===== src/rtl/prio_pkg.sv =====
// Shared definitions for the 16-bit priority encoder and its pending-event scheduler.
package prio_pkg;

    localparam int N_REQ  = 16;
    localparam int IDX_W  = 4;
    localparam int CODE_W = 8;

    // Encoder output meaning "no input bit set".
    localparam logic [CODE_W-1:0] NONE_CODE = 8'hF0;

    typedef enum logic [1:0] {
        IDLE   = 2'd0,
        SAMPLE = 2'd1,
        OFFER  = 2'd2
    } state_t;

endpackage


===== src/rtl/prio_pending_scheduler_if.sv =====
// Event/encoder/grant bundle between the scheduler and its surroundings.
interface prio_pending_scheduler_if #(
    parameter int DROP_W = 8
);
    import prio_pkg::*;

    logic                   ena;
    logic [N_REQ-1:0]       req_in;
    logic [N_REQ-1:0]       pend_out;
    logic [CODE_W-1:0]      enc_code;
    logic                   grant_valid;
    logic                   grant_ready;
    logic [IDX_W-1:0]       grant_idx;
    logic [DROP_W-1:0]      drop_count;
    logic                   err;
    logic                   busy;

    // Environment side: raises events, hosts the encoder, consumes grants.
    modport master (
        output ena, req_in, enc_code, grant_ready,
        input  pend_out, grant_valid, grant_idx, drop_count, err, busy
    );

    // Scheduler side.
    modport slave (
        input  ena, req_in, enc_code, grant_ready,
        output pend_out, grant_valid, grant_idx, drop_count, err, busy
    );

endinterface


===== src/rtl/prio_popcount16.sv =====
// Combinational population count of a 16-bit vector.
module prio_popcount16
    import prio_pkg::*;
(
    input  logic [N_REQ-1:0] vec,
    output logic [4:0]       count
);

    // Sum the individual bits; 16 ones fit in 5 bits.
    always_comb begin
        count = '0;
        for (int i = 0; i < N_REQ; i++) begin
            count = count + {4'b0000, vec[i]};
        end
    end

endmodule


===== src/rtl/prio_pending_scheduler.sv =====
// Sticky pending-event register feeding a priority encoder, with a grant
// handshake for the encoder's winner, saturating drop counter and encoder
// consistency checking.
module prio_pending_scheduler
    import prio_pkg::*;
#(
    parameter int DROP_W = 8
) (
    input  logic                      clk,
    input  logic                      rst,
    prio_pending_scheduler_if.slave   bus
);

    state_t             state_q;
    state_t             state_d;
    logic [N_REQ-1:0]   pend_q;
    logic [N_REQ-1:0]   pend_d;
    logic [N_REQ-1:0]   set_vec;
    logic [N_REQ-1:0]   clr_vec;
    logic [N_REQ-1:0]   drop_vec;
    logic [4:0]         drop_n;
    logic [DROP_W-1:0]  drop_q;
    logic [IDX_W-1:0]   idx_q;
    logic               err_q;
    logic               accept;
    logic               code_ok;

    // Add a small increment to the drop counter, pinning at all-ones.
    function automatic logic [DROP_W-1:0] sat_add(input logic [DROP_W-1:0] a,
                                                  input logic [4:0]        b);
        logic [DROP_W+4:0] sum;
        sum = {5'b00000, a} + {{DROP_W{1'b0}}, b};
        if (|sum[DROP_W+4:DROP_W]) begin
            return '1;
        end
        return sum[DROP_W-1:0];
    endfunction

    prio_popcount16 u_drop_cnt (
        .vec   (drop_vec),
        .count (drop_n)
    );

    // The encoder answer is usable only if it is in range and names a set bit.
    assign code_ok = (bus.enc_code[CODE_W-1:IDX_W] == '0) &&
                     pend_q[bus.enc_code[IDX_W-1:0]];

    assign accept = (state_q == OFFER) && bus.grant_ready;

    // Pending update: new events set, an accepted grant clears; set wins.
    always_comb begin
        set_vec  = bus.ena ? bus.req_in : '0;
        clr_vec  = accept ? ({{(N_REQ-1){1'b0}}, 1'b1} << idx_q) : '0;
        pend_d   = set_vec | (pend_q & ~clr_vec);
        drop_vec = set_vec & pend_q & ~clr_vec;
    end

    // Pending bits and drop counter.
    always_ff @(posedge clk or posedge rst) begin
        if (rst) begin
            pend_q <= '0;
            drop_q <= '0;
        end else begin
            pend_q <= pend_d;
            drop_q <= sat_add(drop_q, drop_n);
        end
    end

    // FSM state register.
    always_ff @(posedge clk or posedge rst) begin
        if (rst) begin
            state_q <= IDLE;
        end else begin
            state_q <= state_d;
        end
    end

    // FSM next state: wait for work, vet the encoder, hold the offer until taken.
    always_comb begin
        state_d = state_q;
        case (state_q)
            IDLE:    if (|pend_q) state_d = SAMPLE;
            SAMPLE:  state_d = code_ok ? OFFER : IDLE;
            OFFER:   if (bus.grant_ready) state_d = IDLE;
            default: state_d = IDLE;
        endcase
    end

    // Latch the winner, or record an inconsistent encoder answer, while sampling.
    always_ff @(posedge clk or posedge rst) begin
        if (rst) begin
            idx_q <= '0;
            err_q <= 1'b0;
        end else if (state_q == SAMPLE) begin
            if (code_ok) begin
                idx_q <= bus.enc_code[IDX_W-1:0];
            end else begin
                err_q <= 1'b1;
            end
        end
    end

    // FSM outputs and status.
    always_comb begin
        bus.grant_valid = (state_q == OFFER);
        bus.busy        = (state_q != IDLE) || (|pend_q);
        bus.grant_idx   = idx_q;
        bus.pend_out    = pend_q;
        bus.drop_count  = drop_q;
        bus.err         = err_q;
    end

endmodule


===== src/flat_wrapper.sv =====
// flat-port wrapper written by rule: the top's interface ports become plain ports
module prio_pending_scheduler_flat import prio_pkg::*;
#(
    parameter int DROP_W = 8
)
  (clk, rst, bus_ena, bus_req_in, bus_enc_code, bus_grant_ready, bus_pend_out, bus_grant_valid, bus_grant_idx, bus_drop_count, bus_err, bus_busy);
  prio_pending_scheduler_if #(.DROP_W(DROP_W)) bus_i ();
  input  logic clk;
  input  logic rst;
  input wire logic [$bits(bus_i.ena)-1:0] bus_ena;
  input wire logic [$bits(bus_i.req_in)-1:0] bus_req_in;
  input wire logic [$bits(bus_i.enc_code)-1:0] bus_enc_code;
  input wire logic [$bits(bus_i.grant_ready)-1:0] bus_grant_ready;
  output wire logic [$bits(bus_i.pend_out)-1:0] bus_pend_out;
  output wire logic [$bits(bus_i.grant_valid)-1:0] bus_grant_valid;
  output wire logic [$bits(bus_i.grant_idx)-1:0] bus_grant_idx;
  output wire logic [$bits(bus_i.drop_count)-1:0] bus_drop_count;
  output wire logic [$bits(bus_i.err)-1:0] bus_err;
  output wire logic [$bits(bus_i.busy)-1:0] bus_busy;
  assign bus_i.ena = bus_ena;
  assign bus_i.req_in = bus_req_in;
  assign bus_i.enc_code = bus_enc_code;
  assign bus_i.grant_ready = bus_grant_ready;
  assign bus_pend_out = bus_i.pend_out;
  assign bus_grant_valid = bus_i.grant_valid;
  assign bus_grant_idx = bus_i.grant_idx;
  assign bus_drop_count = bus_i.drop_count;
  assign bus_err = bus_i.err;
  assign bus_busy = bus_i.busy;
  prio_pending_scheduler #(.DROP_W(DROP_W)) u_core (.clk(clk), .rst(rst), .bus(bus_i));
endmodule

===== config.mk =====
export PLATFORM = asap7
export DESIGN_NAME = prio_pending_scheduler_flat
export DESIGN_NICKNAME = d
export VERILOG_FILES = /design/src/rtl/prio_pkg.sv /design/src/rtl/prio_pending_scheduler_if.sv /design/src/rtl/prio_popcount16.sv /design/src/rtl/prio_pending_scheduler.sv /design/src/flat_wrapper.sv
export SDC_FILE = /design/constraint.sdc
export NUM_CORES = 1
export LEC_CHECK = 0
export BUFFER_PORTS_ARGS = -buffer_cell BUFx4_ASAP7_75t_R
export CORE_MARGIN = 2.5
export CORE_UTILIZATION = 45
export CORNER = TC
export CTS_BUF_LIST = BUFx2_ASAP7_75t_R
export CTS_CLUSTER_SIZE = 20
export DETAILED_ROUTE_END_ITERATION = 10
export GPL_TIMING_DRIVEN = 0
export MAX_ROUTING_LAYER = M5
export PLACE_DENSITY = 0.7
export SYNTH_ARGS = -nofsm -noshare
export SYNTH_HDL_FRONTEND = slang
export SYNTH_SLANG_ARGS = --single-unit

===== constraint.sdc =====
# times in ps, capacitances in fF
create_clock -name clk -period 1020 [get_ports clk]
set_clock_uncertainty 10 [all_clocks]
set_input_delay 204 -clock clk [delete_from_list [all_inputs] [get_ports clk]]
set_output_delay 204 -clock clk [all_outputs]
set_load 0.5 [all_outputs]

==> impl_results.md, run 1 <==
- DR vias: 2439
- CP Cell Sequence: BUFx4 -> AND4x1 -> AOI21x1 -> AND3x1 -> FAx1 -> FAx1 -> FAx1 -> INVx1 -> FAx1 -> FAx1 -> INVx3 -> MAJx2 -> MAJx2 -> OA31x2 -> OR4x1 -> BUFx6f -> NAND2x2
- Slew @ Worst Pin: 268 ps
- Synth Cell Area: 32.4 um^2
- Nets: 381
- Hold buffer count at cts: 0
- M2 Use GR: 0.107
- Final hold slack: approximately 44 ps
- Fin. max-slew vios: 0
- Number of global-route vias before repair: 2353
- CTS Sinks: 31
- GRT M3 Usage: 0.102
- Root Driver: BUFx2
- Num CTS Buffers: 5
- CP Max Fanout: 7
- Post-Route Setup TNS: 0 ps
- GRT busiest layer: M2
- RSZ-0062 raised after global routing: false
- Fmax achieved: roughly 1.2 GHz
- Syn avg cell area: 0.132 um^2
- Slowest CP cell: FAx1
- WS Path Type: input port to flip-flop
- #FFs+latches synth: 31
- # DRC: 0
- Family with the most delay on the worst path: adder cells
- Synthesis Warnings: 1
- Resize count post-CTS: 0
- DRT iter0 DRCs: 86
- Worst slack at placement: 113 ps
- MaxCap Viol Count: 0
- Status: complete, no violations
- Sequential area share after synthesis: 0.362
- Core area: slightly below 70 um^2
- Power Total: approximately 210 uW
- CP endpoint kind: flip-flop
- Leakage: 33.7 nW
- Final RePlAce weighted congestion: about 0.6
- Chip Width: 13.5 um
- Fin worst setup slack: around 170 ps
- Final period util: 0.832
- Port bufs: 57
- Final hold violations: 0
- Critical path's most frequent cell: FAx1
- Drt pass-1 iters: 4
- CTS tree: built
- Rows: 30
- Detailed-placement wirelength estimate: between 600 and 700 um
- Initial Utilization: 0.475
- HP Class: flip-flop to flip-flop
- Post-synth top area share: 0.362
- Gr usage total: 0.0671
- Share of cells above drive strength 1: 0.332
- Grt M4 use: 0.0221
- Vias per inst: 6.10
- Final global-route overflow total: 0
- VDD IR-drop max: around 1.5 mV
- Post-CTS Setup Bufs: 0
- Cell count after synthesis: between 200 and 250
- Clk slew on worst S/H paths: around 31 ps
- Multi-input gate area: 17.6 um^2
- Critical path data required time: approximately 1000 ps
- Final WL: 759 um
- Startpoint types: input port
- Power Density: roughly 5000 nW/um^2
- FILL cells: 393
- Die ar.: around 180 um^2
- Die Height: between 10 and 15 um
- Global-route wire length before repair: 1200 um
- Worst stage delay on the critical path: 86 ps
- Dominant cell type by area after synthesis: DFFASRHQNx1
- H-tree Lvls: 2
- Final setup violation count: 0
- Min cycle time layout: 849 ps
- Ports: 59
- Largest net degree at the start of global routing: 32
- Synth top area cells: DFFASRHQNx1, FAx1, INVx1
- CTS Buffer Depth: 2
- # diodes: 0
- Reg area: 11.8 um^2
- Antenna viol nets, final: 0
- Synthesis-to-layout area growth: 28.9%
- Synth unique cells: 32
- Buf/Inv on CP: 4
- Routed len/inst: 1.90 um
- Critical Path AT: 869 ps
- Worst rel slew slack: 0.163
- Worst-Skew Late Latency: 51 ps
[path summary, 6_finish.rpt]
| check | start | endpoint | depth (start not counted) | slack [ps] |
|---|---|---|---|---|
| max in group asynchronous | rst | u_core.bus.pend_out[14] | 2 | 740 |
| max | bus_grant_ready | u_core.bus.drop_count[3] | 17 | 171 |
| min in group asynchronous | rst | u_core.state_q[1] | 2 | 211 |
| min reg2reg | u_core.bus.err | u_core.bus.err | 1 | 44 |
| max reg2reg | u_core.state_q[0] | u_core.bus.drop_count[3] | 18 | 221 |
| min | u_core.bus.err | u_core.bus.err | 1 | 44 |
[state kept, by name (all words and copies together), names as in the netlist]
| register | cells |
|---|---|
| u_core.bus.err | 1 |
| u_core.state_q | 2 |
| u_core.bus.drop_count | 8 |
| u_core.bus.grant_idx | 4 |
| u_core.bus.pend_out | 16 |
[power breakdown]
| part | internal [mW] | total [mW] | switching, mW |
|---|---|---|---|
| sequential | 0.0457 | 0.0554 | 0.00979 |
| clock | 0.00551 | 0.0174 | 0.0119 |
| combinational | 0.0697 | 0.140 | 0.0702 |
| total | 0.121 | 0.213 | 0.0918 |
[metrics by stage]
step                std cells   util  area, um^2
finish                    400  0.612        41.8
CTS                       400  0.612        41.8
detailed placement        393  0.605        41.3
global route              400  0.612        41.8
global placement          393  0.605        41.3
floorplan                 276      -        33.7
[metal layers]
metal / wire length (um) / up-vias
M1: - / 924
M2: 265 / 1339
M3: 359 / 140
M4: 88 / 36
M5: 46 / 0
M6: 0 / 0
M7: 0 / -
[cell type report]
type	instances	share of cell area
clock inverter	2	0.00279
timing repair buffer	57	0.139
clock buffer	5	0.00872
sequential	31	0.281
tie	31	0.0324
inverter	57	0.0611
tap	60	0.0419
buffer	5	0.0122
multi-input combinational	152	0.420
[cell usage in the layout, fill, tap and decap left out]
| cell type | Yosys | routed |
|---|---|---|
| BUFx4 | 0 | 57 |
| BUFx6f | 2 | 2 |
| DFFASRHQNx1 | 31 | 31 |
| OR3x1 | 1 | 1 |
| NAND2x2 | 8 | 8 |
| AND3x1 | 23 | 23 |
| OAI22x1 | 1 | 1 |
| AND2x2 | 14 | 14 |
| INVx1 | 54 | 54 |
| OR4x1 | 2 | 2 |
| OAI21x1 | 3 | 3 |
| AO21x1 | 25 | 25 |
| OA21x2 | 1 | 1 |
| OR2x2 | 1 | 1 |
| XNOR2x2 | 5 | 5 |
| XOR2x2 | 2 | 2 |
| INVx3 | 1 | 1 |
| OA31x2 | 1 | 1 |
| XNOR2x1 | 1 | 1 |
| INVx2 | 2 | 4 |
| BUFx2 | 3 | 8 |
| AO221x1 | 4 | 4 |
| AOI21x1 | 17 | 17 |
| AND5x1 | 2 | 2 |
| AND4x1 | 6 | 6 |
| AO21x2 | 4 | 4 |
| NAND2x1 | 6 | 6 |
| NOR2x1 | 5 | 5 |
| MAJx2 | 4 | 4 |
| NOR3x2 | 1 | 1 |
| TIEHIx1 | 1 | 31 |
| AO32x1 | 2 | 2 |
| FAx1 | 13 | 13 |
[cells in the mapped netlist (all sizes together)]
library cell / number
AND2: 14
AND3: 23
AND4: 6
AND5: 2
AO21: 29
AO221: 4
AO32: 2
AOI21: 17
BUF: 5
DFFASRHQN: 31
FA: 13
INV: 57
MAJ: 4
NAND2: 14
NOR2: 5
NOR3: 1
OA21: 1
OA31: 1
OAI21: 3
OAI22: 1
OR2: 1
OR3: 1
OR4: 2
TIEHI: 1
XNOR2: 6
XOR2: 2
[cells by family after synthesis]
logic type,Yosys count,share of synthesized area
other,1,0.00135
xor gates and xnor gates,8,0.0400
buffers and inverters,62,0.0944
DFF,31,0.362
AOI/OAI and AO/OA,58,0.192
and+or+nand+nor,69,0.212
adders and majority gates,17,0.0980
[worst reg2reg max path, stage by stage (launching register included)]
cell and delay [ps]:
DFFASRHQNx1 76, INVx1 25, NOR2x1 25, AND4x1 52, AOI21x1 17, AND3x1 26
FAx1 86, FAx1 78, FAx1 49, INVx1 21, FAx1 77, FAx1 48
INVx3 15, MAJx2 29, MAJx2 31, OA31x2 29, OR4x1 43, BUFx6f 27
NAND2x2 18
(Power assumes the default switching activity.)
==> inputs of run 2 (changes only) <==
- PLACE_DENSITY: 0.7 -> 0.72
- clock period: 1020 -> 745 ps (I/O delays scaled with it)
==> run 2 against run 1 <==
Critical path depth rose by 4. Largest power group unchanged. First-iteration DRC count shrank 51%. Clock-buffer cell count unchanged.
==> impl_results.md, run 2 (synthesis gave the netlist of run 1 again) <==
- Final period util: 0.973
- Clock share of power: 0.088
- M4 WL: 92 um
- Hold_sp: u_core.bus.err
- Detailed-placement wirelength estimate: 652 um
- Worst stage delay on the critical path: 75 ps
- Leakage: 37.1 nW
- Die ar.: 182 um^2
- Sw power: 131 uW
- Power Density: 7150 nW/um^2
- # DRC: 0
- Ports: 59
- Critical path data required time: 770 ps
- Final RePlAce weighted congestion: 0.629
- Routed len/inst: 1.87 um
- Drt pass-1 iters: 4
- DR vias: between 2000 and 2500
- Final setup violation count: 0
- Worst reg2reg endpoint: u_core.bus.drop_count[1]
- CTS tree: built
- Final hold violations: 0
- Worst-Skew Late Latency: between 50 and 60 ps
- Num CTS Buffers: 5
- Most frequent cells in the layout: BUFx4, INVx1, DFFASRHQNx1, TIEHIx1, AO21x1
- Hold buffer count at cts: 0
- H-tree Lvls: 2
- Comb pwr share: 0.672
- Fmax achieved: 1.38 GHz
- Hold endpoint: u_core.bus.err
- Gr usage total: 0.0679
- DRT iter0 DRCs: 42
- Rows: 30
- CP Max Fanout: 7
- Chip Width: 13.5 um
- CTS Sinks: 31
- CP endpoint kind: flip-flop
- Slowest CP cell: DFFASRHQNx1
- Fin worst setup slack: 20.3 ps
- Vias per inst: 5.96
- RR Startpoint: u_core.state_q[1]
- Clk slew on worst S/H paths: 32 ps
- Antenna viol nets, final: 0
- R2r worst-path depth: 21
- Final WL: 778 um
- Root Driver: BUFx2
- MaxCap Viol Count: 0
- Nets: 397
- Die Height: roughly 13 um
- Reg power frac: 0.241
- WL M2: 270 um
- Share of cells above drive strength 1: 0.378
- Startpoint types: flip-flop
- # diodes: 0
- Fin. max-slew vios: 0
- Reg2reg setup slack: roughly 20 ps
- CP Cell Sequence: BUFx3 -> NOR2x1 -> AND4x2 -> BUFx6f -> AOI21x1 -> AND3x1 -> FAx1 -> INVx1 -> FAx1 -> INVx1 -> FAx1 -> INVx1 -> FAx1 -> FAx1 -> INVx3 -> MAJx2 -> MAJx2 -> OA31x2 -> OR4x1 -> BUFx6f -> NAND2x2
- Final core utilization: 0.639
- Sw Ratio: 0.421
- RSZ-0062 raised after global routing: true
- Synthesis-to-layout area growth: 34.4%
- Most common cell after layout, fill and taps aside: BUFx4
- Worst rel slew slack: 0.191
- Critical Path AT: 749 ps
- CTS Buffer Depth: 2
- Core area: 68.2 um^2
- Initial Utilization: 0.475
- Max reg flops: 16
- Status: complete, no violations
- Port bufs: 57
- Global-route wire length before repair: 1210 um
- Critical path's most frequent cell: FAx1
- DR WL M3: 368 um
- WS Path Type: flip-flop to flip-flop
- Number of global-route vias before repair: 2452
- HP Class: flip-flop to flip-flop
- Largest net degree at the start of global routing: 32
- Final global-route overflow total: 0
- Hold Path Stages: 1
- Min cycle time layout: 725 ps
- Slew @ Worst Pin: 259 ps
- Internal power: 180 uW
- VDD IR-drop max: 2.18 mV
- Worst slack at placement: -87.1 ps
[run 2: cell count changes in the layout (fill, tap and decap cells not counted), sizes merged]
cell / before / now
BUF: 67 / 83
INV: 59 / 60
[run 2: layout make-up]
cell class | count | area (um^2)
Sequential cell | 31 | 11.8
Inverter | 57 | 2.57
Buffer | 5 | 0.510
Fill cell | 421 | 24.6
Tap cell | 60 | 1.75
Clock buffer | 5 | 0.365
Multi-Input combinational cell | 152 | 17.6
Clock inverter | 3 | 0.233
Timing Repair Buffer | 73 | 7.44
Tie cell | 31 | 1.36
[run 2: power by group through the flow]
stage / sequential [mW] / combinational (mW) / clock, mW
6_report: 0.0750 / 0.209 / 0.0273
5_1_grt: 0.0761 / 0.219 / 0.0292
4_1_cts: 0.0750 / 0.207 / 0.0276
3_5_place_dp: 0.0775 / 0.196 / 0
3_3_place_gp: 0.0771 / 0.195 / 0
2_1_floorplan: 0.0755 / 0.164 / 0
[run 2: per-stage QoR]
stage	power [mW]	area [um^2]	instances	hold slack, ps	setup TNS (ps)
6_report	0.312	43.6	417	44.5	0
5_1_grt	0.325	43.6	417	47.2	-71.2
4_1_cts	0.309	42.8	411	45.0	0
3_5_place_dp	0.274	41.3	393	46.7	-654
3_3_place_gp	0.272	41.3	393	45.7	-587
2_1_floorplan	0.240	33.8	276	43.6	-69.3
[run 2: worst max-delay path by stage]
stage,start,end,slack (ps)
6_report,u_core.state_q[1],u_core.bus.drop_count[1],20
5_1_grt,u_core.state_q[0],u_core.bus.drop_count[1],-13
4_1_cts,bus_grant_ready,u_core.bus.drop_count[0],4
3_5_place_dp,bus_grant_ready,u_core.bus.drop_count[0],-87
3_3_place_gp,bus_grant_ready,u_core.bus.drop_count[0],-79
2_1_floorplan,bus_grant_ready,u_core.bus.drop_count[6],-11
[run 2: per-layer routing]
metal	global-route usage	up-vias	part of all wire
M1	-	957	-
M2	0.106	1351	0.35
M3	0.102	139	0.47
M4	0.0247	37	0.12
M5	0.0225	0	0.059
M6	-	0	0
M7	-	-	0
[run 2: worst max-delay path: cells and delay by family, from the launching register on]
family / cells / cell delay (ps)
adder cells (fa/ha/maj): 7 / 302
AND/OR/NAND/NOR: 5 / 130
buffers and inverters: 7 / 147
flip-flops: 1 / 75
AO/OA/AOI/OAI: 2 / 38
[run 2: what timing repair did]
action                     4_1_cts  5_1_grt
setup buffers                   10        6
gates resized for setup          2        5
setup endpoints to repair        7        7
pin swaps                        9       14
==> inputs of run 3 (changes only) <==
- REMOVE_ABC_BUFFERS: not set -> 1
==> run 3 against run 2 <==
Clock power decreased by 12%. Non-clock buffer count decreased by 4. Total power decreased by 2.0%. Clock-buffer cell count unchanged. Cell count decreased by 1.2%. Design area decreased by 1.2%. Sequential share of layout area increased by 0.33 points. Register-to-register slack got worse by 7 ps. Routed wire length decreased by 2.6%. Critical endpoint is now u_core.bus.drop_count[2]. Largest cell class unchanged.
==> impl_results.md, run 3 (synthesis gave the netlist of run 1 again) <==
- Critical Path AT: 755 ps
- Most common cell after layout, fill and taps aside: BUFx4
- CTS Sinks: 31
- Final global-route overflow total: 0
- RR Startpoint: u_core.state_q[1]
- Min cycle time layout: 734 ps
- Most frequent cells in the layout: BUFx4, INVx1, DFFASRHQNx1, TIEHIx1, AO21x1
- Power Total: around 310 uW
- Final period util: 0.986
- Largest net degree at the start of global routing: 33
- Clk slew on worst S/H paths: 30 ps
- Routed len/inst: roughly 1.8 um
- Post-Route Setup TNS: 0 ps
- CP endpoint kind: flip-flop
- MaxCap Viol Count: 0
- Worst rel slew slack: 0.162
- Root Driver: BUFx2
- Slowest CP cell: FAx1
- Port bufs: 58
- RSZ-0062 raised after global routing: true
- Ports: between 50 and 60
- Fmax achieved: 1.36 GHz
- Critical path data required time: 766 ps
- Reg2reg setup slack: 13 ps
- Initial Utilization: 0.475
- Global-route wire length before repair: around 1200 um
- Worst setup startpoint: bus_grant_ready
- Detailed-placement wirelength estimate: 626 um
- Final hold violations: 0
- Drt pass-1 iters: 4
- Num CTS Buffers: 5
- # DRC: 0
- Gr usage total: 0.0670
- Area after DPL: 40.9 um^2
- H-tree Lvls: 2
- Fin. max-slew vios: 0
- CP Max Fanout: 6
- Cell area after layout: 43.1 um^2
- Worst reg2reg endpoint: u_core.bus.drop_count[2]
- Vias per inst: a little over 6
- Critical path destination: u_core.bus.drop_count[2]
- Antenna viol nets, final: 0
- Hold buffer count at cts: 0
- Worst slack at placement: -150 ps
- Worst-Skew Late Latency: 51 ps
- # diodes: 0
- Final setup violation count: 0
- R2r worst-path depth: 17
- Core area: 68.2 um^2
- Chip Width: 13.5 um
- Final RePlAce weighted congestion: 0.616
- Fin worst setup slack: 10.6 ps
- Startpoint types: input port
- DR vias: 2495
- Number of global-route vias before repair: 2369
- Slew @ Worst Pin: 268 ps
- DRT iter0 DRCs: 63
- Status: complete, no violations
- Final WL: 758 um
- Synthesis-to-layout area growth: 32.8%
- Nets: roughly 390
- WS Path Type: input port to flip-flop
- FILL cells: around 400
- Leakage: about 36 nW
- Die Height: 13.5 um
- Worst stage delay on the critical path: 79 ps
- Rows: 30
- VDD IR-drop max: 2.52 mV
- HP Class: flip-flop to flip-flop
- Critical path's most frequent cell: FAx1
- CTS Buffer Depth: 2
- Share of cells above drive strength 1: 0.369
- Power Density: between 7000 and 8000 nW/um^2
- Max reg flops: 16
- CP Cell Sequence: BUFx12f -> AND4x2 -> AOI21x1 -> AND3x1 -> FAx1 -> FAx1 -> FAx1 -> INVx1 -> FAx1 -> FAx1 -> INVx3 -> MAJx2 -> MAJx2 -> OA31x2 -> OR4x2 -> BUFx6f -> NAND2x2
- Die ar.: 182 um^2
- CTS tree: built
## run 3: power by group
part	switching (mW)	internal, mW	total (mW)
clock network	0.0165	0.00754	0.0240
registers	0.0127	0.0625	0.0752
logic	0.0991	0.107	0.206
total	0.128	0.177	0.305
## run 3: layer usage
| metal | global-route usage | vias up | wire, um |
|---|---|---|---|
| M7 | - | - | 0 |
| M3 | 0.0982 | 135 | 353 |
| M2 | 0.102 | 1364 | 248 |
| M4 | 0.0236 | 48 | 87 |
| M5 | 0.0292 | 0 | 69 |
| M6 | - | 0 | 0 |
| M1 | - | 948 | - |
## run 3: metrics by stage
step,instances,hold WS (ps),utilization
6_report,412,44.8,0.631
5_1_grt,412,46.6,0.631
4_1_cts,406,44.8,0.623
3_5_place_dp,389,46.2,0.599
3_3_place_gp,389,45.5,0.599
2_1_floorplan,271,43.6,-
## run 3: cell type report
| type | instances | area [um^2] | share of cell area |
|---|---|---|---|
| clock buffers | 5 | 0.365 | 0.00846 |
| clock inverters | 2 | 0.117 | 0.00271 |
| inverters | 57 | 2.57 | 0.0596 |
| multi-input cells | 152 | 17.6 | 0.409 |
| flip-flops and latches | 31 | 11.8 | 0.273 |
| well taps | 60 | 1.75 | 0.0406 |
| tie cells | 31 | 1.36 | 0.0315 |
| repair buffers | 74 | 7.54 | 0.175 |
## run 3: worst max-delay path, delay by kind of cell
family / cells / cell delay [ps]
buffers and inverters: 4 / 70
and+or+nand+nor: 4 / 129
AOI/OAI and AO/OA: 2 / 42
adders and majority gates: 7 / 359
## run 3: worst min path at each step
stage / startpoint / endpoint / slack, ps / cells past startpoint
after detailed placement: u_core.bus.err / u_core.bus.err / 46 / 1
after global placement: u_core.bus.err / u_core.bus.err / 46 / 1
after CTS: u_core.bus.err / u_core.bus.err / 45 / 1
final: u_core.bus.err / u_core.bus.err / 45 / 1
after global routing: u_core.bus.err / u_core.bus.err / 47 / 1
after floorplan: u_core.bus.err / u_core.bus.err / 44 / 1
## run 3: what timing repair did
action | in CTS | in global routing
pin swaps | 14 | 14
endpoints found under the setup margin | 8 | 8
gates resized for setup | 5 | 3
gates cloned | 0 | 0
setup buffers | 10 | 6
